`src/rtl/bus_controller.sv`:
```
// -----------------------------------------------------------------------------
// bus_controller
//   68000 glue logic for the system CPLD. It decodes ADDR/FC into chip selects
//   and generates DTACK with a per-region wait-state count. For the first
//   BOOT_CYCLES bus cycles after reset it overlays the boot ROM on every
//   non-IACK address. It also encodes up to seven interrupt requests onto IPL
//   and answers IACK cycles either with a vectored acknowledge or an
//   autovector request.
//
//   Optional feature macro: BUS_CONTROLLER_WATCHDOG_EN
//     defined   : an 8-bit watchdog raises BERR when a cycle stays unanswered.
//     undefined : BERR is tied high, and an unmatched access hangs the bus.
//
// Ports
//   CLK, RST              clock; synchronous reset, active low
//   ADDR[23:1]            CPU address bus
//   AS, UDS, LDS          CPU strobes, active low
//   RW                    1 = read (not needed for decode)
//   FC[2:0]               function code; 3'b111 = CPU space / IACK
//   IRQ_N[N_IRQ-1:0]      interrupt requests, active low; bit i is level i+1
//   DTACK_EXT             acknowledge from IO/EXP devices, active low
//   ROM/RAM/IO/EXP_CS_N   chip selects, active low
//   DTACK, BERR, VPA      CPU cycle terminations, active low
//   IPL[2:0]              active-low interrupt priority level to the CPU
//   IACK_N                vectored interrupt acknowledge, active low
//   BOOT_DONE             high once the boot overlay has finished
//   state_dbg_o[1:0]      current bus FSM state, for observation
//
// Bus handshake:
//   AS low opens a cycle. The controller answers exactly once, with DTACK,
//   VPA or BERR. It holds that answer until AS returns high. On the clock
//   edge that samples AS high, every termination drops and the FSM goes
//   back to IDLE.
// -----------------------------------------------------------------------------
module bus_controller #(
  parameter int         N_IRQ       = 7,
  parameter logic [6:0] VEC_MASK    = 7'h01,
  parameter int         BOOT_CYCLES = 4,
  parameter logic [3:0] ROM_BASE    = 4'hE,
  parameter logic [3:0] IO_BASE     = 4'hC,
  parameter logic [3:0] RAM_TOP     = 4'h1,
  parameter logic [3:0] EXP_TOP     = 4'h9,
  parameter int         ROM_WAIT    = 2,
  parameter int         RAM_WAIT    = 0,
  parameter int         BERR_CYCLES = 255
) (
  input  logic             CLK,
  input  logic             RST,
  input  logic [23:1]      ADDR,
  input  logic             AS,
  input  logic             UDS,
  input  logic             LDS,
  input  logic             RW,
  input  logic [2:0]       FC,
  input  logic [N_IRQ-1:0] IRQ_N,
  input  logic             DTACK_EXT,
  output logic             ROM_CS_N,
  output logic             RAM_CS_N,
  output logic             IO_CS_N,
  output logic             EXP_CS_N,
  output logic             DTACK,
  output logic             BERR,
  output logic             VPA,
  output logic [2:0]       IPL,
  output logic             IACK_N,
  output logic             BOOT_DONE,
  output logic [1:0]       state_dbg_o
);

  typedef enum logic [1:0] {S_IDLE, S_WAIT, S_ACK, S_BERR} state_t;
  typedef enum logic [2:0] {R_NONE, R_ROM, R_RAM, R_IO, R_EXP, R_IACK} region_t;

  localparam int BOOT_W = (BOOT_CYCLES < 2) ? 1 : $clog2(BOOT_CYCLES + 1);
  // VEC_BY_LVL[L] is the vector-mask bit for interrupt level L. Bit 0 is unused.
  localparam logic [7:0] VEC_BY_LVL = {VEC_MASK, 1'b0};
  // The entry edge already counts as one cycle, so the preload is one less
  // than the wait count. This keeps the total latency at WAIT+1 edges.
  localparam logic [3:0] ROM_LOAD = (ROM_WAIT > 0) ? 4'(ROM_WAIT - 1) : 4'd0;
  localparam logic [3:0] RAM_LOAD = (RAM_WAIT > 0) ? 4'(RAM_WAIT - 1) : 4'd0;

  state_t              state_q, state_d;
  logic [3:0]          wcnt_q, wcnt_d;
  logic [BOOT_W-1:0]   boot_q, boot_d;
  logic                boot_done_q, boot_done_d;
  logic [2:0]          ipl_q, ipl_d;
  logic                as_q;
  region_t             region;
  logic                iack_vec, iack_auto, start, any_ds;
  logic [2:0]          irq_lvl;

  // Decode the region from the current address and function code.
  always_comb begin
    region = R_NONE;
    if (FC == 3'b111) begin
      if (ADDR[3:1] != 3'd0 && {29'd0, ADDR[3:1]} <= 32'(N_IRQ)) region = R_IACK;
    end else if (!boot_done_q) begin
      region = R_ROM;
    end else if (ADDR[23:20] == ROM_BASE) begin
      region = R_ROM;
    end else if (ADDR[23:20] == IO_BASE) begin
      region = R_IO;
    end else if (ADDR[23:20] < RAM_TOP) begin
      region = R_RAM;
    end else if (ADDR[23:20] < EXP_TOP) begin
      region = R_EXP;
    end
  end

  assign iack_vec  = (region == R_IACK) &&  VEC_BY_LVL[ADDR[3:1]];
  assign iack_auto = (region == R_IACK) && !VEC_BY_LVL[ADDR[3:1]];
  assign any_ds    = !UDS || !LDS;
  // A cycle starts only on a fresh AS assertion. If a reset arrives while
  // AS is held low, the cycle is abandoned until the CPU releases AS.
  assign start     = !AS && as_q;

  assign ROM_CS_N = !(!AS && region == R_ROM && any_ds);
  assign RAM_CS_N = !(!AS && region == R_RAM && any_ds);
  assign IO_CS_N  = !(!AS && region == R_IO && !LDS);
  assign EXP_CS_N = !(!AS && region == R_EXP);
  assign IACK_N   = !(!AS && iack_vec);

`ifdef BUS_CONTROLLER_WATCHDOG_EN
  logic [7:0] wd_q, wd_d;
`endif

  // Bus FSM next state.
  always_comb begin
    state_d = state_q;
    wcnt_d  = wcnt_q;
    case (state_q)
      S_IDLE: begin
        wcnt_d = 4'd0;
        if (start) begin
          state_d = S_WAIT;
          if (region == R_ROM) begin
            if (ROM_WAIT == 0) state_d = S_ACK;
            else wcnt_d = ROM_LOAD;
          end else if (region == R_RAM) begin
            if (RAM_WAIT == 0) state_d = S_ACK;
            else wcnt_d = RAM_LOAD;
          end
        end
      end
      S_WAIT: begin
        if (AS) begin
          state_d = S_IDLE;
        end else begin
          case (region)
            R_ROM, R_RAM: begin
              if (wcnt_q == 4'd0) state_d = S_ACK;
              else wcnt_d = wcnt_q - 4'd1;
            end
            R_IO, R_EXP: if (!DTACK_EXT) state_d = S_ACK;
            R_IACK:      if (iack_auto || !DTACK_EXT) state_d = S_ACK;
            default: ;  // unmatched: only the watchdog can end it
          endcase
        end
      end
      S_ACK, S_BERR: if (AS) state_d = S_IDLE;
      default: state_d = S_IDLE;
    endcase
`ifdef BUS_CONTROLLER_WATCHDOG_EN
    // The start edge is the first tick, so BERR lands BERR_CYCLES edges
    // after AS is first seen low. An acknowledge in the same edge wins.
    wd_d = wd_q;
    if (state_q == S_IDLE) begin
      wd_d = start ? 8'd1 : 8'd0;
    end else if (state_q == S_WAIT) begin
      wd_d = wd_q + 8'd1;
      if (state_d == S_WAIT && wd_d == 8'(BERR_CYCLES)) state_d = S_BERR;
    end
`endif
  end

  // The boot overlay counts completed cycles, marked by AS rising.
  always_comb begin
    boot_d      = boot_q;
    boot_done_d = boot_done_q;
    if (AS && !as_q && !boot_done_q) begin
      boot_d = boot_q + BOOT_W'(1);
      if (boot_d == BOOT_W'(BOOT_CYCLES)) boot_done_d = 1'b1;
    end
  end

  // The highest requesting level wins.
  always_comb begin
    irq_lvl = 3'd0;
    for (int i = 0; i < N_IRQ; i++) begin
      if (!IRQ_N[i]) irq_lvl = 3'(i + 1);
    end
    ipl_d = ~irq_lvl;
  end

  always_ff @(posedge CLK) begin
    if (!RST) begin
      state_q     <= S_IDLE;
      wcnt_q      <= 4'd0;
      boot_q      <= '0;
      boot_done_q <= 1'b0;
      ipl_q       <= 3'b111;
    end else begin
      state_q     <= state_d;
      wcnt_q      <= wcnt_d;
      boot_q      <= boot_d;
      boot_done_q <= boot_done_d;
      ipl_q       <= ipl_d;
    end
  end

  // AS is tracked through reset as well. This stops a strobe still low at
  // reset release from looking like a new cycle, and stops AS held high from
  // being counted as a rising edge.
  always_ff @(posedge CLK) as_q <= AS;

`ifdef BUS_CONTROLLER_WATCHDOG_EN
  always_ff @(posedge CLK) begin
    if (!RST) wd_q <= 8'd0;
    else      wd_q <= wd_d;
  end
  assign BERR = !(state_q == S_BERR);
`else
  assign BERR = 1'b1;
`endif

  assign DTACK       = !(state_q == S_ACK && !iack_auto);
  assign VPA         = !(state_q == S_ACK &&  iack_auto);
  assign IPL         = ipl_q;
  assign BOOT_DONE   = boot_done_q;
  assign state_dbg_o = state_q;

  logic unused_ok;
  assign unused_ok = ^{RW, ADDR[19:4]};

endmodule
```
`config.mk`:
```
export PLATFORM = ihp-sg13g2
export DESIGN_NAME = bus_controller
export DESIGN_NICKNAME = d
export VERILOG_FILES = /design/src/rtl/bus_controller.sv
export SDC_FILE = /design/constraint.sdc
export NUM_CORES = 1
export LEC_CHECK = 0
export BUFFER_PORTS_ARGS = -buffer_cell sg13g2_buf_2
export CAP_MARGIN = 40
export CORE_AREA = 22 22 85 88
export DETAILED_ROUTE_END_ITERATION = 8
export DIE_AREA = 0 0 107 110
export HOLD_SLACK_MARGIN = 0.08
export PLACE_DENSITY = 0.84
export SLEW_MARGIN = 40
export SYNTH_ARGS = -nofsm -noshare
export SYNTH_HDL_FRONTEND = slang
export SYNTH_SLANG_ARGS = --single-unit
```
`constraint.sdc`:
```
create_clock -name CLK -period 2 [get_ports CLK]
set_input_delay 0.3 -clock CLK [delete_from_list [all_inputs] [get_ports CLK]]
set_output_delay 0.3 -clock CLK [all_outputs]
set_load 0.01 [all_outputs]
```
`ihp-sg13g2_excerpts/config.mk`:
```
# Excerpt of ihp-sg13g2/config.mk
# The design's config.mk overrides what is set with ?=.
export DONT_USE_CELLS += \
sg13g2_lgcp_1 \
sg13g2_sighold \
sg13g2_slgcp_1 \
sg13g2_dfrbp_2
export CORE_MARGIN ?= 17.5
export PLACE_DENSITY ?= 0.65
export MIN_ROUTING_LAYER    ?= Metal2
export MAX_ROUTING_LAYER    ?= Metal5
```
`ihp-sg13g2_excerpts/tech.lef`:
```
# Excerpt of ihp-sg13g2/lef/sg13g2_tech.lef
LAYER Metal2
  TYPE ROUTING ;
  DIRECTION VERTICAL ;
  PITCH 0.48 ;
  WIDTH 0.20 ;
END Metal2
LAYER Metal3
  TYPE ROUTING ;
  DIRECTION HORIZONTAL ;
  PITCH 0.42 ;
  WIDTH 0.20 ;
END Metal3
LAYER Metal4
  TYPE ROUTING ;
  DIRECTION VERTICAL ;
  PITCH 0.48 ;
  WIDTH 0.20 ;
END Metal4
LAYER Metal5
  TYPE ROUTING ;
  DIRECTION HORIZONTAL ;
  PITCH 0.42 ;
  WIDTH 0.20 ;
END Metal5
# Excerpt of ihp-sg13g2/lef/sg13g2_stdcell.lef
SITE CoreSite
  CLASS CORE ;
  SIZE 0.48 BY 3.78 ;
END CoreSite
```
`ihp-sg13g2_excerpts/setRC.tcl`:
```
# Excerpt of ihp-sg13g2/setRC.tcl
# kohm/um and pF/um, for estimates until the routed wires are extracted.
set_layer_rc -layer Metal2 -resistance 2.53519E-03 -capacitance 1.69121E-04
set_layer_rc -layer Metal3 -resistance 1.54329E-03 -capacitance 1.82832E-04
set_layer_rc -layer Metal4 -resistance 6.31424E-04 -capacitance 1.66454E-04
set_layer_rc -layer Metal5 -resistance 6.84051E-04 -capacitance 8.57431E-05
set_wire_rc -signal -resistance 2.07259E-03 -capacitance 1.73072E-04
set_wire_rc -clock -resistance 2.48603E-03 -capacitance 1.44812E-04
```
`ihp-sg13g2_excerpts/cells.lib`:
```
/* Excerpt of the cell library that the flow read, with its values unchanged. It holds, for a
   selection of cell families, the type with the most total area after synthesis of run 1. Some
   cells of the worst setup path after synthesis of run 1 are included. Delay tables are given for
   some arcs of that path, cut to the rows and columns near its slews and loads. Of an arc's
   conditions, only those that set its delay on the path are kept. Everything else is left out. */
/* ihp-sg13g2/lib/sg13g2_stdcell_typ_1p20V_25C.lib */
library (sg13g2_stdcell_typ_1p20V_25C) {
  delay_model : table_lookup;
  capacitive_load_unit (1,pf);
  leakage_power_unit : "1pW";
  time_unit : "1ns";
  voltage_unit : "1V";
  input_threshold_pct_fall : 50;
  input_threshold_pct_rise : 50;
  nom_temperature : 25;
  nom_voltage : 1.2;
  output_threshold_pct_fall : 50;
  output_threshold_pct_rise : 50;
  slew_lower_threshold_pct_fall : 20;
  slew_lower_threshold_pct_rise : 20;
  slew_upper_threshold_pct_fall : 80;
  slew_upper_threshold_pct_rise : 80;
  operating_conditions (sg13g2_stdcell_typ_1p20V_25C) {
    process : 1;
    temperature : 25;
    voltage : 1.2;
  }
  lu_table_template (TIMING_DELAY_7x7ds1) {
    variable_1 : input_net_transition;
    variable_2 : total_output_net_capacitance;
  }
  cell (sg13g2_a21oi_2) {
    area : 14.5152;
    pin (Y) {
      direction : "output";
      function : "!((A1*A2)+B1)";
      timing () {
        related_pin : "A2";
        timing_sense : negative_unate;
        timing_type : combinational;
        cell_rise (TIMING_DELAY_7x7ds1) {
          index_1 ("0.0186, 0.0966");
          index_2 ("0.001, 0.0468");
          values ( \
            "0.0509954, 0.185723", \
            "0.0785486, 0.218856" \
          );
        }
      }
      timing () {
        related_pin : "B1";
        timing_sense : negative_unate;
        timing_type : combinational;
        when : "(A1 * !A2)";
        cell_fall (TIMING_DELAY_7x7ds1) {
          index_1 ("0.174, 0.3294");
          index_2 ("0.001, 0.0468, 0.078");
          values ( \
            "0.0497939, 0.154382, 0.198627", \
            "0.0622819, 0.205823, 0.262563" \
          );
        }
      }
    }
    pin (A1) {
      direction : "input";
      capacitance : 0.00581304;
    }
    pin (A2) {
      direction : "input";
      capacitance : 0.00608028;
    }
    pin (B1) {
      direction : "input";
      capacitance : 0.00564011;
    }
  }
  cell (sg13g2_dfrbpq_1) {
    area : 48.9888;
    cell_leakage_power : 510.516;
    pin (Q) {
      direction : "output";
      function : "IQ";
    }
    pin (CLK) {
      direction : "input";
      capacitance : 0.00276968;
    }
    pin (D) {
      direction : "input";
      capacitance : 0.00141962;
    }
    pin (RESET_B) {
      direction : "input";
      capacitance : 0.00508666;
    }
    ff (IQ,IQN) {
      clear : "RESET_B'";
      clocked_on : "CLK";
      next_state : "D";
    }
  }
  cell (sg13g2_nand2_1) {
    area : 7.2576;
    cell_leakage_power : 81.2456;
    pin (Y) {
      direction : "output";
      function : "!(A*B)";
    }
    pin (A) {
      direction : "input";
      capacitance : 0.00288593;
    }
    pin (B) {
      direction : "input";
      capacitance : 0.00297812;
    }
  }
  cell (sg13g2_nand2_2) {
    area : 10.8864;
    pin (Y) {
      direction : "output";
      function : "!(A*B)";
      timing () {
        related_pin : "B";
        timing_sense : negative_unate;
        timing_type : combinational;
        cell_fall (TIMING_DELAY_7x7ds1) {
          index_1 ("0.0186, 0.0966, 0.174");
          index_2 ("0.001, 0.0468");
          values ( \
            "0.0335398, 0.133185", \
            "0.0573555, 0.170153", \
            "0.0707263, 0.201703" \
          );
        }
      }
    }
    pin (A) {
      direction : "input";
      capacitance : 0.00559162;
    }
    pin (B) {
      direction : "input";
      capacitance : 0.00571313;
    }
  }
  cell (sg13g2_nand3_1) {
    area : 9.072;
    pin (Y) {
      direction : "output";
      function : "!(A*B*C)";
      timing () {
        related_pin : "B";
        timing_sense : negative_unate;
        timing_type : combinational;
        cell_rise (TIMING_DELAY_7x7ds1) {
          index_1 ("0.0186, 0.0966");
          index_2 ("0.001, 0.0234, 0.039");
          values ( \
            "0.0295372, 0.0930953, 0.136422", \
            "0.057047, 0.136423, 0.18092" \
          );
        }
      }
    }
    pin (A) {
      direction : "input";
      capacitance : 0.00287977;
    }
    pin (B) {
      direction : "input";
      capacitance : 0.00300949;
    }
    pin (C) {
      direction : "input";
      capacitance : 0.00297917;
    }
  }
  cell (sg13g2_nor4_2) {
    area : 21.7728;
    pin (Y) {
      direction : "output";
      function : "!(A+B+C+D)";
      timing () {
        related_pin : "A";
        timing_sense : negative_unate;
        timing_type : combinational;
        cell_rise (TIMING_DELAY_7x7ds1) {
          index_1 ("0.0186, 0.0966");
          index_2 ("0.001, 0.0468");
          values ( \
            "0.111204, 0.386114", \
            "0.13666, 0.41212" \
          );
        }
      }
    }
    pin (A) {
      direction : "input";
      capacitance : 0.00575888;
    }
    pin (B) {
      direction : "input";
      capacitance : 0.00571716;
    }
    pin (C) {
      direction : "input";
      capacitance : 0.00567206;
    }
    pin (D) {
      direction : "input";
      capacitance : 0.00553397;
    }
  }
  cell (sg13g2_o21ai_1) {
    area : 9.072;
    cell_leakage_power : 126.64;
    pin (Y) {
      direction : "output";
      function : "!((A1+A2)*B1)";
    }
    pin (A1) {
      direction : "input";
      capacitance : 0.00337155;
    }
    pin (A2) {
      direction : "input";
      capacitance : 0.0033406;
    }
    pin (B1) {
      direction : "input";
      capacitance : 0.00320963;
    }
  }
  cell (sg13g2_or4_1) {
    area : 14.5152;
    pin (X) {
      direction : "output";
      function : "(A+B+C+D)";
      timing () {
        related_pin : "D";
        timing_sense : positive_unate;
        timing_type : combinational;
        cell_fall (TIMING_DELAY_7x7ds1) {
          index_1 ("0.0186, 0.0966");
          index_2 ("0.001, 0.0234");
          values ( \
            "0.140717, 0.227439", \
            "0.166576, 0.253652" \
          );
        }
      }
    }
    pin (A) {
      direction : "input";
      capacitance : 0.00258785;
    }
    pin (B) {
      direction : "input";
      capacitance : 0.00249715;
    }
    pin (C) {
      direction : "input";
      capacitance : 0.00246439;
    }
    pin (D) {
      direction : "input";
      capacitance : 0.00238229;
    }
  }
}
```
# Cells and area after synthesis of run 1, for the excerpt's cell types

Cells by type:

| cell             | number | total area (um^2) |
|---|---|---|
| dfrbpq_1         | 14     | 685.8 |
| o21ai_1          | 13     | 117.9 |
| nand2_1          | 13     | 94.3 |
| nand3_1          | 10     | 90.7 |
| or4_1            | 3      | 43.5 |
| a21oi_2          | 2      | 29.0 |
| nor4_2           | 1      | 21.8 |
| nand2_2          | 1      | 10.9 |
| other types (19) | 61     | 571.5 |
| all cells        | 118    | 1665.5 |

# Slew, load and delay along the worst setup path after synthesis of run 1

No wires, ideal clock.

Path type: input to register
Arrival at the input port: 0.3000 ns

Arc by arc:

| cell    | pins    | edges        | input transition (ns) | output load (pF) | cell delay (ns) |
|---|---|---|---|---|---|
| nor4_2  | A to Y  | fall to rise | 0.0000                | 0.0145           | 0.1862 |
| a21oi_2 | B1 to Y | rise to fall | 0.1811                | 0.0060           | 0.0620 |
| a21oi_2 | A2 to Y | fall to rise | 0.0577                | 0.0222           | 0.1286 |
| nand2_2 | B to Y  | rise to fall | 0.1228                | 0.0116           | 0.0894 |
| or4_1   | D to X  | fall to fall | 0.0569                | 0.0029           | 0.1608 |
| nand3_1 | B to Y  | fall to rise | 0.0420                | 0.0014           | 0.0390 |

Data arrival time: 0.9659 ns
Data required time: 1.8796 ns
Setup slack: 0.9136 ns

==> flow_summary.ini, run 1 <==
[timing]
worst_pin_slew_ps = 248
rsz0062_at_grt = false
drv_slew = 0
relSlewSlack_pct = 90.1
setup_viol = 0
hold_viol = 0
fin_skew_ps = 5.49
max_freq_mhz = 782
final.period_utilization_pct = 63.9
tns_ps = 0
drv_fanout = 0
finalWorstPathRequiredPeriod_ps = 1280

[synthesis]
ys_ff_latch = 14
ys_seq_area_share_pct = 41.2
synth_top_area_share_pct = 41.2
synth_compound_area_share_pct = 15.2
synthXorXnorAreaFrac_pct = 1.74
synthSimpleGateAreaFrac_pct = 37.1
synth_comb_area_leader = simple AND/OR/NAND/NOR gates
synth_area_sq_mm = 0.00167
synth_flop_cell = dfrbpq_1
syn_inst = 118
yosysWarnings = 1
syn_avg_cell_area_sq_um = 14.1
yosysTopAreaCell = dfrbpq_1
synthMuxAreaShare_pct = 0
yosys-top-cells-area = dfrbpq_1 41%, o21ai_1 7.1%, nand2_1 5.7%
ys_types = 27

[setup_path]
worstPathArrival_ps = 980
critical_path_required_ps = 1700
critical_path.max_fanout = 8
startpoint_type = register
critPathKind = reg2out
r2r_slack_ps = 920
worst_setup_path_end_kind = primary output

[routing]
dr_wl_metal3_um = 1310
detail-route-antenna-nets = 0
drc = 0
drt-vias-per-instance = 5.85
drt_iter0_markers = 49
first_pass_iters = 4
wl_metal2_um = 2420
wl_per_cell_um = 22.3
routed_wl_um = 3800
dr_wl_metal4_um = 65
vias = 994

[die]
die_y_um = 110
ios = 54
start_util_pct = 41.2
die_w_um = 107
die_area_sq_mm = 0.0118
tap_cells = 0
rows = 17
core_sq_mm = 0.00404

[power]
switching_power_mw = 0.0936
pwr-share-comb_pct = 12.2
p_clk_share_pct = 15.6
sw_frac_of_total_pct = 17.5
p_int_mw = 0.441
power_mw = 0.534
pwr-share-seq_pct = 72.2
p_leak_nw = 132
p_per_area_mw_per_mm2 = 255
ir_drop_v = 0.00194

[global_routing]
grt_pass1_vias = 941
antenna_found_initial = 0
track_usage_pct = 4.63
grt_remaining_overflow = 0
grt_pass1_wl_um = 5940
grt_max_degree = 9

[place]
dp_hpwl_um = 3230
place.gp.congestion = 0.494
dp.cells = 167
place_area_sq_mm = 0.00207
io_buffers = 35

[clock_network]
cts_tree = done
numCtsBuffers = 3
clk_latency_ps = 170
hold_buffers = 0
cts_num_sinks = 14
clk_pin_slew_ps = 80
cts_root_buffer = buf_2
htreeDepth = 1
cts_resized = 0
clock_path_buffers = 2
cts_setup_buffers = 0

[final_layout]
layout.cells.most_common = buf_2
diodes = 0
nNetsFinal = 212
layout_common_cells = 38 x buf_2, 15 x tiehi, 14 x dfrbpq_1
drive_gt1_share_pct = 25.3
areaGrowthSynthToFinish_pct = 25.8
final-instance-count-excl-fill = 170
design_area_sq_mm = 0.00210

[min_path]
hold_class = in2reg

[outcome]
status = finished, final reports clean

[run]
drv_cap = 0
## synth_stat cells, types with 2 or more instances
library cell / n
or2_1: 2
a22oi_1: 2
dfrbpq_1: 14
or4_1: 3
nor3_1: 2
nand3_1: 10
nand4_1: 6
a21oi_1: 8
nor2_1: 10
buf_1: 2
nand2_1: 13
a21oi_2: 2
nand2b_1: 4
inv_1: 6
nand3b_1: 2
o21ai_1: 13
and2_1: 4
nor2b_1: 5
xnor2_1: 2
## layer usage
metal / up-vias / part of all wire, % / global-route usage, %
Metal2: 453 / 64 / 13.8
Metal4: 0 / 1.7 / 0
Metal5: - / 0 / 0
Metal3: 23 / 34 / 5.61
Metal1: 518 / - / -
## metrics by stage
stage          setup WS (ps)  util [%]  hold slack [ps]
4_1_cts                  716      51.9              243
3_5_place_dp             695      51.2              273
5_1_grt                  577      51.9              237
3_3_place_gp             728      51.2              268
2_1_floorplan            914         -              247
6_report                 722      51.9              249
## logic make-up (layout without fill, tap and decap cells)
group	after synthesis	after routing
AND/OR/NAND/NOR	66	66
AO/OA/AOI/OAI	26	26
flip-flops	14	14
buffers and inverters	9	47
XOR/XNOR	2	2
other	1	15
## power groups by stage
stage | Sequential, mW | Combinational [mW] | Clock, mW
finish | 0.386 | 0.0652 | 0.0836
global route | 0.385 | 0.0715 | 0.0988
global placement | 0.393 | 0.0614 | 0
detailed placement | 0.393 | 0.0643 | 0
floorplan | 0.394 | 0.0333 | 0
CTS | 0.385 | 0.0647 | 0.0885
## worst max-delay path, stage by stage, from the launching register on
cell and delay [ps]:
dfrbpq_1 200, buf_1 160, inv_1 130, nor2_1 110, nand3b_1 100, buf_2 100
## registers in the layout, summed over array words and instances (netlist names)
name and flops:
BOOT_DONE 1, boot_q 3, IPL 3, as_q 1, wcnt_q 4, state_dbg_o 2
## cell type report
| cell class | instances | area (sq um) |
|---|---|---|
| Fill cell | 236 | 1950 |
| Multi-Input combinational cell | 94 | 902 |
| Sequential cell | 14 | 686 |
| Timing Repair Buffer | 38 | 339 |
| Tie cell | 15 | 109 |
| Inverter | 6 | 32.7 |
| Clock buffer | 3 | 27.2 |
## final timing paths
check	from	to	depth (start not counted)
max	state_dbg_o[1]	VPA	5
min	AS	as_q	1
max reg2reg	wcnt_q[2]	wcnt_q[2]	6
min reg2reg	wcnt_q[3]	wcnt_q[3]	2
Note: power is estimated with default switching activity, not from simulation.
==> inputs of run 2 (changes only) <==
ABC_AREA = 1   (was default)
PLACE_DENSITY = 0.87   (was 0.84)
clock period = 1.2 ns   (was 2 ns; I/O delays follow)
==> run 2 against run 1 <==
  * Register-to-register slack worse by 790 ps
  * Via count is 0.60% lower
  * Synthesized cell count is 23% higher
  * Wire length is 12% lower
  * Combinational power grew to 5.5 times the previous value
  * Critical path depth is 2 higher
  * Count of clock-buffer cells in the layout stayed put
  * Synthesized area is 7.4% higher
  * Critical path type is now in2out
  * Largest cell class unchanged
==> flow_summary.ini, run 2 <==
[synthesis]
synth_area_sq_mm = 0.00179
ys_ff_latch = 14
synth_flop_cell = dfrbpq_1
netlist_top_cells_count = 27 x inv_1, 22 x nand2_1, 14 x dfrbpq_1
synth_top_area_share_pct = 38.3
ys_seq_area_share_pct = 38.3
ys_types = 24
syn_inst = 145
syn_avg_cell_area_sq_um = 12.3
yosysMostFrequentCell = inv_1
yosysTopAreaCell = dfrbpq_1
yosys-top-cells-area = dfrbpq_1 38%, nand2_1 8.9%, inv_1 8.2%
yosysWarnings = 1

[routing]
drt_iter0_markers = 41
drt-vias-per-instance = 4.92
first_pass_iters = 4
drc = 0
wl_per_cell_um = 16.7
routed_wl_um = 3350
wl_metal2_um = 1810
vias = 988
dr_wl_metal3_um = 1430
dr_wl_metal4_um = 112
detail-route-antenna-nets = 0
highest_layer = Metal4

[place]
dp_hpwl_um = 2950
io_buffers = 35
place.gp.congestion = 0.519
dp.cells = 198

[global_routing]
grt_remaining_overflow = 0
antenna_found_initial = 0
track_usage_pct = 4.38
grt_max_degree = 9
grt_pass1_vias = 1031
grt_pass1_wl_um = 5870

[power]
ir_drop_v = 0.00757
p_per_area_mw_per_mm2 = 538
p_leak_nw = 120

[outcome]
status = finished, final reports clean

[die]
die_area_sq_mm = 0.0118
start_util_pct = 44.3
die_w_um = 107
tap_cells = 0
rows = 17
core_sq_mm = 0.00404
ios = 54
die_y_um = 110

[min_path]
whs_path_depth = 1
hold_class = in2reg
holdPathEnd = as_q
hold_start = AS

[final_layout]
fill_cells = 242
diodes = 0
nNetsFinal = 243
final-instance-count-excl-fill = 201
drive_gt1_share_pct = 32.8
areaGrowthSynthToFinish_pct = 27.0
largest_register = wcnt_q
fin_util_pct = 56.2
layout.cells.most_common = buf_2
layout_common_cells = 38 x buf_2, 27 x inv_1, 22 x nand2_1
largest_reg_flops = 4

[clock_network]
clk_pin_slew_ps = 70
htreeDepth = 1
cts_root_buffer = buf_2
cts_tree = done
clk_latency_ps = 170
clock_path_buffers = 2
hold_buffers = 0
cts_num_sinks = 14
numCtsBuffers = 3

[timing]
hold_viol = 0
tns_ps = 0
relSlewSlack_pct = 92.7
fin_skew_ps = 2.30
max_freq_mhz = 925
drv_slew = 0
rsz0062_at_grt = false
finalWorstPathRequiredPeriod_ps = 1080
holdWs_ps = 124
worst_pin_slew_ps = 182
final.period_utilization_pct = 90.1
drv_fanout = 0
setup_viol = 0

[run]
drv_cap = 0

[setup_path]
critPathKind = in2out
worst_setup_path_end_kind = primary output
r2r_start = wcnt_q[0]
reg2reg_depth = 12
critical_path_required_ps = 1020
startpoint_type = input port
critical_path.max_fanout = 4
r2r_slack_ps = 130
r2r-end = state_dbg_o[1]
worstPathArrival_ps = 900
==> run 2: kinds of logic (layout without fill, tap and decap cells) <==
logic type	Yosys count	in the layout	share of synthesized area, %
AOI/OAI and AO/OA	21	21	11.8
and+or+nand+nor	78	78	39.2
xor gates and xnor gates	1	1	0.811
DFF	14	14	38.3
buffers and inverters	30	72	9.43
other	1	15	0.406
==> run 2: final cells by class <==
cell class	count	area [sq um]	area share (%)
Inverter	29	161	7.11
Tie cell	15	109	4.79
Multi-Input combinational cell	100	931	41.0
Clock buffer	3	27.2	1.20
Timing Repair Buffer	40	354	15.6
Sequential cell	14	689	30.4
==> run 2: how the worst max path moves through the flow <==
stage,startpoint,to,slack (ps)
6_report,ADDR[20],IO_CS_N,120
4_1_cts,BOOT_DONE,wcnt_q[1],90
5_1_grt,BOOT_DONE,wcnt_q[1],8
3_5_place_dp,ADDR[20],wcnt_q[1],-40
2_1_floorplan,ADDR[20],state_dbg_o[1],150
3_3_place_gp,ADDR[2],state_dbg_o[1],-3
==> run 2: per-layer routing <==
layer | GRT usage [%] | vias up
Metal5 | 0 | -
Metal3 | 6.21 | 20
Metal1 | - | 563
Metal4 | 0 | 0
Metal2 | 12.0 | 405
==> run 2: timing repair <==
action,4_1_cts,5_1_grt
setup endpoints to repair,0,5
setup buffers,0,0
resized for setup,0,3
==> run 2: through the flow <==
stage	area, sq um	setup WS (ps)	power (mW)
floorplan	1890	152	1.00
global placement	2240	-2.69	1.09
detailed placement	2240	-36.6	1.09
CTS	2260	87.9	1.22
global route	2270	8.31	1.30
finish	2270	119	1.22
==> run 2: critical path, cell delays in order <==
cell and delay, ps:
buf_2 70, nor2_2 60, nand3_1 140, a21oi_2 120, nand2_2 90, or3_1 140
buf_2 90
==> run 2: power breakdown <==
part | total, mW | switching [mW] | internal, mW
registers | 0.729 | 0.0301 | 0.699
clock network | 0.133 | 0.0830 | 0.0503
logic | 0.359 | 0.207 | 0.152
total | 1.22 | 0.320 | 0.901
